File: config.mk
export PLATFORM = ihp-sg13g2
export DESIGN_NAME = inst_queue
export DESIGN_NICKNAME = d
export VERILOG_FILES = /design/src/rtl/inst_queue_pkg.sv /design/src/rtl/inst_queue_regfile.sv /design/src/rtl/inst_queue.sv
export SDC_FILE = /design/constraint.sdc
export NUM_CORES = 1
export LEC_CHECK = 0
export BUFFER_PORTS_ARGS = -buffer_cell sg13g2_buf_2
export CAP_MARGIN = 0
export CORE_MARGIN = 20
export CORE_UTILIZATION = 38
export DETAILED_ROUTE_END_ITERATION = 7
export GPL_ROUTABILITY_DRIVEN = 0
export SLEW_MARGIN = 30
export SYNTH_ARGS = -nofsm -noshare
export SYNTH_HDL_FRONTEND = slang
export SYNTH_SLANG_ARGS = --single-unit
File: constraint.sdc
create_clock -name clk -period 4 [get_ports clk]
set_input_delay 0.8 -clock clk [delete_from_list [all_inputs] [get_ports clk]]
set_output_delay 0.8 -clock clk [all_outputs]
set_load 0.01 [all_outputs]
File: src/rtl/inst_queue_pkg.sv
// Shared decode/issue types and queue sizing for the instruction queue.
// Stats feature (IQ_STAT_EN) lives in inst_queue.sv.
package Public_Info;

  localparam int IQ_DEPTH = 8;
  localparam int IQ_PTR_W = $clog2(IQ_DEPTH);

  typedef struct packed {
    logic [31:0] PC;
    logic [31:0] inst;
    logic        o_valid;
  } PC_set;

  // Dispatch never takes more than two per cycle.
  function automatic logic [1:0] iq_clamp(
    input logic [1:0] n
  );
    return (n == 2'd3) ? 2'd2 : n;
  endfunction

endpackage

File: src/rtl/inst_queue_regfile.sv
// DEPTH x PC_set storage: two write ports, two combinational read ports.
// Contents are unreset; the queue masks stale entries with its valid bits.
module iq_regfile
  import Public_Info::*;
#(
  parameter int DEPTH = IQ_DEPTH,
  parameter int PW    = $clog2(DEPTH)
) (
  input  logic          clk,
  input  logic          i_we0,
  input  logic [PW-1:0] i_wa0,
  input  PC_set         i_wd0,
  input  logic          i_we1,
  input  logic [PW-1:0] i_wa1,
  input  PC_set         i_wd1,
  input  logic [PW-1:0] i_ra0,
  input  logic [PW-1:0] i_ra1,
  output PC_set         o_rd0,
  output PC_set         o_rd1
);

  PC_set r_mem [DEPTH];

  always_ff @(posedge clk) begin
    if (i_we0) r_mem[i_wa0] <= i_wd0;
    if (i_we1) r_mem[i_wa1] <= i_wd1;
  end

  assign o_rd0 = r_mem[i_ra0];
  assign o_rd1 = r_mem[i_ra1];

endmodule

File: src/rtl/inst_queue.sv
// Dual-write, dual-read in-order instruction queue between decode and issue.
// Define IQ_STAT_EN to add saturating empty/full cycle counters.
module inst_queue
  import Public_Info::*;
#(
  parameter int DEPTH = IQ_DEPTH
) (
  input  logic       clk,
  input  logic       rstn,
  input  logic       i_flush,
  input  PC_set      i_set1,
  input  PC_set      i_set2,
  input  logic [1:0] i_valid,
  output logic       o_ready,
  output PC_set      o_set1,
  output PC_set      o_set2,
  output logic [1:0] o_is_valid,
  input  logic [1:0] i_usingNUM
`ifdef IQ_STAT_EN
  ,
  output logic [31:0] o_empty_cnt,
  output logic [31:0] o_full_cnt
`endif
);

  localparam int PW = $clog2(DEPTH);
  localparam int CW = PW + 1;

  logic [PW-1:0] r_head;
  logic [PW-1:0] r_tail;
  logic [CW-1:0] r_count;

  logic [CW-1:0] w_free;
  logic [1:0]    w_push;
  logic [1:0]    w_req;
  logic [1:0]    w_pop;
  logic          w_we0;
  logic          w_we1;
  PC_set         w_wd0;
  PC_set         w_rd0;
  PC_set         w_rd1;

  assign w_free  = CW'(DEPTH) - r_count;
  assign o_ready = (w_free >= CW'(2));

  // Compact valid slots so the oldest lands at tail.
  always_comb begin
    w_push = 2'd0;
    if (o_ready) begin
      unique case (i_valid)
        2'b11:        w_push = 2'd2;
        2'b10, 2'b01: w_push = 2'd1;
        default:      w_push = 2'd0;
      endcase
    end
  end

  assign w_req = iq_clamp(i_usingNUM);
  assign w_pop = (CW'(w_req) > r_count) ? r_count[1:0] : w_req;

  assign w_we0 = (w_push != 2'd0) && !i_flush;
  assign w_we1 = (w_push == 2'd2) && !i_flush;
  assign w_wd0 = i_valid[1] ? i_set1 : i_set2;

  iq_regfile #(
    .DEPTH(DEPTH),
    .PW   (PW)
  ) u_rf (
    .clk  (clk),
    .i_we0(w_we0),
    .i_wa0(r_tail),
    .i_wd0(w_wd0),
    .i_we1(w_we1),
    .i_wa1(r_tail + PW'(1)),
    .i_wd1(i_set2),
    .i_ra0(r_head),
    .i_ra1(r_head + PW'(1)),
    .o_rd0(w_rd0),
    .o_rd1(w_rd1)
  );

  always_ff @(posedge clk) begin
    if (!rstn || i_flush) begin
      r_head  <= '0;
      r_tail  <= '0;
      r_count <= '0;
    end else begin
      r_head  <= r_head + PW'(w_pop);
      r_tail  <= r_tail + PW'(w_push);
      r_count <= r_count + CW'(w_push) - CW'(w_pop);
    end
  end

  always_comb begin
    o_is_valid     = {r_count >= CW'(1), r_count >= CW'(2)};
    o_set1         = w_rd0;
    o_set1.o_valid = o_is_valid[1];
    o_set2         = w_rd1;
    o_set2.o_valid = o_is_valid[0];
  end

`ifdef IQ_STAT_EN
  logic [31:0] r_empty_cnt;
  logic [31:0] r_full_cnt;

  // Flush leaves the statistics alone; only reset clears them.
  always_ff @(posedge clk) begin
    if (!rstn) begin
      r_empty_cnt <= '0;
      r_full_cnt  <= '0;
    end else begin
      if (r_count == '0 && r_empty_cnt != '1)
        r_empty_cnt <= r_empty_cnt + 32'd1;
      if (!o_ready && r_full_cnt != '1)
        r_full_cnt <= r_full_cnt + 32'd1;
    end
  end

  assign o_empty_cnt = r_empty_cnt;
  assign o_full_cnt  = r_full_cnt;
`endif

endmodule

==> out/results.tsv <==
metric	value	unit
hold_path_class	register to register	
fanout_violations	1	
routed_wl	141.9	mm
hold_viol	0	
drc	0	
path_clk_slew	0.02	ns
route.metal3.wl	65.12	mm
start_util	38.36	%
crit_type	register to output pin	
dp_hpwl	109.9	mm
wl_metal4	4.990	mm
maxSlewHeadroom	71.97	%
wire_per_inst	34.31	µm
placement.io_buffers	267	
critPathMostFrequentCell	buf_1	
antenna_cells	0	
die-area	184000	µm²
fin_tns_setup	0	ns
multi_input_comb_area	27200	µm²
ioPinCount	270	
nets	4260	
required	3.20	ns
yosysSeqAreaShare	44.49	%
fin_ws	0.6973	ns
rsz0062_at_grt	false	
core_region_area	149900	µm²
h-tree-depth	4	
cts_hold_buf	0	
drive_gt1_share	9.816	%
groute.usage.overall	9.760	%
timing.final.crit_share	82.57	%
tightestPinTransition	0.7027	ns
syn_area_per_cell	17.93	µm²
layout_min_cycle_time	3.303	ns
tritoncts	done	
antenna_found_initial	0	
worst-path-buf-inv	6	
ys_ff_latch	522	
vias	25939	
final_cell_mix	1020 x nand2_1, 522 x dfrbpq_1, 522 x tiehi	
grt_pass1_wl	207.2	mm
powerDensity	247.3	nW/µm²
crit_arrival	2.50	ns
ant_nets	0	
worstPathCellList	buf_1 > buf_1 > buf_1 > buf_1 > buf_1 > mux2_1 > mux4_1 > buf_2	
rows	102	
critPathMaxFanout	8	
setup_violations	0	
post_cts_resize_count	0	
n_tap_cell	0	
violations	fanout limit	
status	finished, violations left	
p_total	0.01652	W
synth_area	57500	µm²
die_w	429.0	µm
gr-total-overflow	0	
crit_path_top_delay_cell	dfrbpq_1	
fillers	8877	
worst_path_largest_cell_delay	0.40	ns
dr.pass1.iters	5	
drt_iter0_markers	1306	
ir_drop	18.94	mV
start_kind	register	
drt-metal2-wl	71.81	mm
synthDistinctLibCells	29	
cts_buffer_depth	3	
endpoint_kind	output pin	
cts_root_buf	buf_16	
clock.fmax	302.8	MHz
clk_latency	0.36	ns
vias_per_cell	6.272	
final_common_cell	nand2_1	
numCtsBuffers	83	
synthToLayoutAreaGrowth	16.19	%
syn-instance-count	3206	
skew	0.03352	ns
grt_max_degree	17	
crit_family	buffers and inverters	
seqCellArea	25570	µm²
maxSlewViolCount	0	
synth-main-ff-cell	dfrbpq_1	
clock_sinks	522	
cts_setup_buffers	0	
yosysWarnings	1	
die_h	429.0	µm
leakage	5572	nW
first_global_vias	26854	
pre_cts_ws	0.9158	ns
cap_viol_max_count	0	
==> state kept, by name, indices dropped and copies added, names as in the netlist <==
register	count
u_rf.r_mem	512
r_count	4
r_head	3
r_tail	3
==> worst register-to-register path, stage by stage, from the launching register on <==
cell and delay [ns]:
dfrbpq_1 0.18, buf_1 0.16, nor2_1 0.13, a221oi_1 0.28, nand2_2 0.20, nor3_2 0.45
nor2_2 0.32, buf_2 0.22, buf_1 0.23, buf_1 0.21, nand2_1 0.08, nand2_1 0.05
==> path summary, 6_finish.rpt <==
| check | startpoint | end | cells past startpoint | slack, ns |
|---|---|---|---|---|
| worst max register to register | r_count[1] | u_rf.r_mem[0][47] | 11 | 1.36 |
| worst min-delay path | u_rf.r_mem[3][9] | u_rf.r_mem[3][9] | 2 | 0.28 |
| worst max-delay path | r_head[1] | o_set1[27] | 8 | 0.70 |
| worst min register to register | u_rf.r_mem[3][9] | u_rf.r_mem[3][9] | 2 | 0.28 |
==> synthesized netlist by cell type, types with 12 or more instances <==
cell type	n	share of area (%)
nand2_1	1020	13
dfrbpq_1	522	44
a22oi_1	510	9.6
mux2_1	411	13
buf_1	211	2.7
mux4_1	128	8.5
buf_2	77	1.2
buf_8	68	2.8
buf_4	43	1.1
nor2_1	34	0.43
a21oi_1	26	0.41
o21ai_1	25	0.39
inv_1	21	0.20
nor2b_1	19	0.30
nor2_2	18	0.34
a221oi_1	13	0.33
nor3_1	12	0.19
xnor2_1	12	0.30
==> per-layer routing <==
metal / global-route usage [%] / part of all wire [%] / vias up
Metal1: - / - / 13194
Metal2: 22.87 / 51 / 12157
Metal3: 16.41 / 46 / 588
Metal4: 0.3738 / 3.5 / 0
Metal5: 0 / 0 / -
==> where the power goes <==
| part | total (W) | internal [W] | switching [W] |
|---|---|---|---|
| registers | 0.00869 | 0.00830 | 0.000381 |
| clock network | 0.00529 | 0.00355 | 0.00173 |
| logic | 0.00255 | 0.00129 | 0.00126 |
==> logic make-up after synthesis <==
logic type / count (synthesis) / synth area share (%)
flip-flops: 522 / 44.49
AND/OR/NAND/NOR: 1128 / 14.63
XOR/XNOR: 15 / 0.3788
other: 1 / 0.01263
AO/OA/AOI/OAI: 577 / 10.83
buffers and inverters: 424 / 8.204
multiplexers: 539 / 21.46
==> metrics by stage <==
stage | hold WS [ns] | std cells | instance area [µm²] | utilization, %
final | 0.2827 | 4136 | 66810 | 44.57
after detailed placement | 0.2776 | 4038 | 62360 | 41.60
after floorplan | 0.2639 | 3727 | 61280 | -
after CTS | 0.2854 | 4136 | 66810 | 44.57
after global routing | 0.2931 | 4136 | 66810 | 44.57
after global placement | 0.2741 | 4038 | 62360 | 41.60
==> layout make-up <==
cell class / count / area share [%]
tie: 522 / 5.671
inverter: 22 / 0.1820
clock buffer: 98 / 6.654
multi-input combinational: 2259 / 40.72
sequential: 522 / 38.28
timing repair buffer: 713 / 8.501
(Power assumes the default switching activity.)
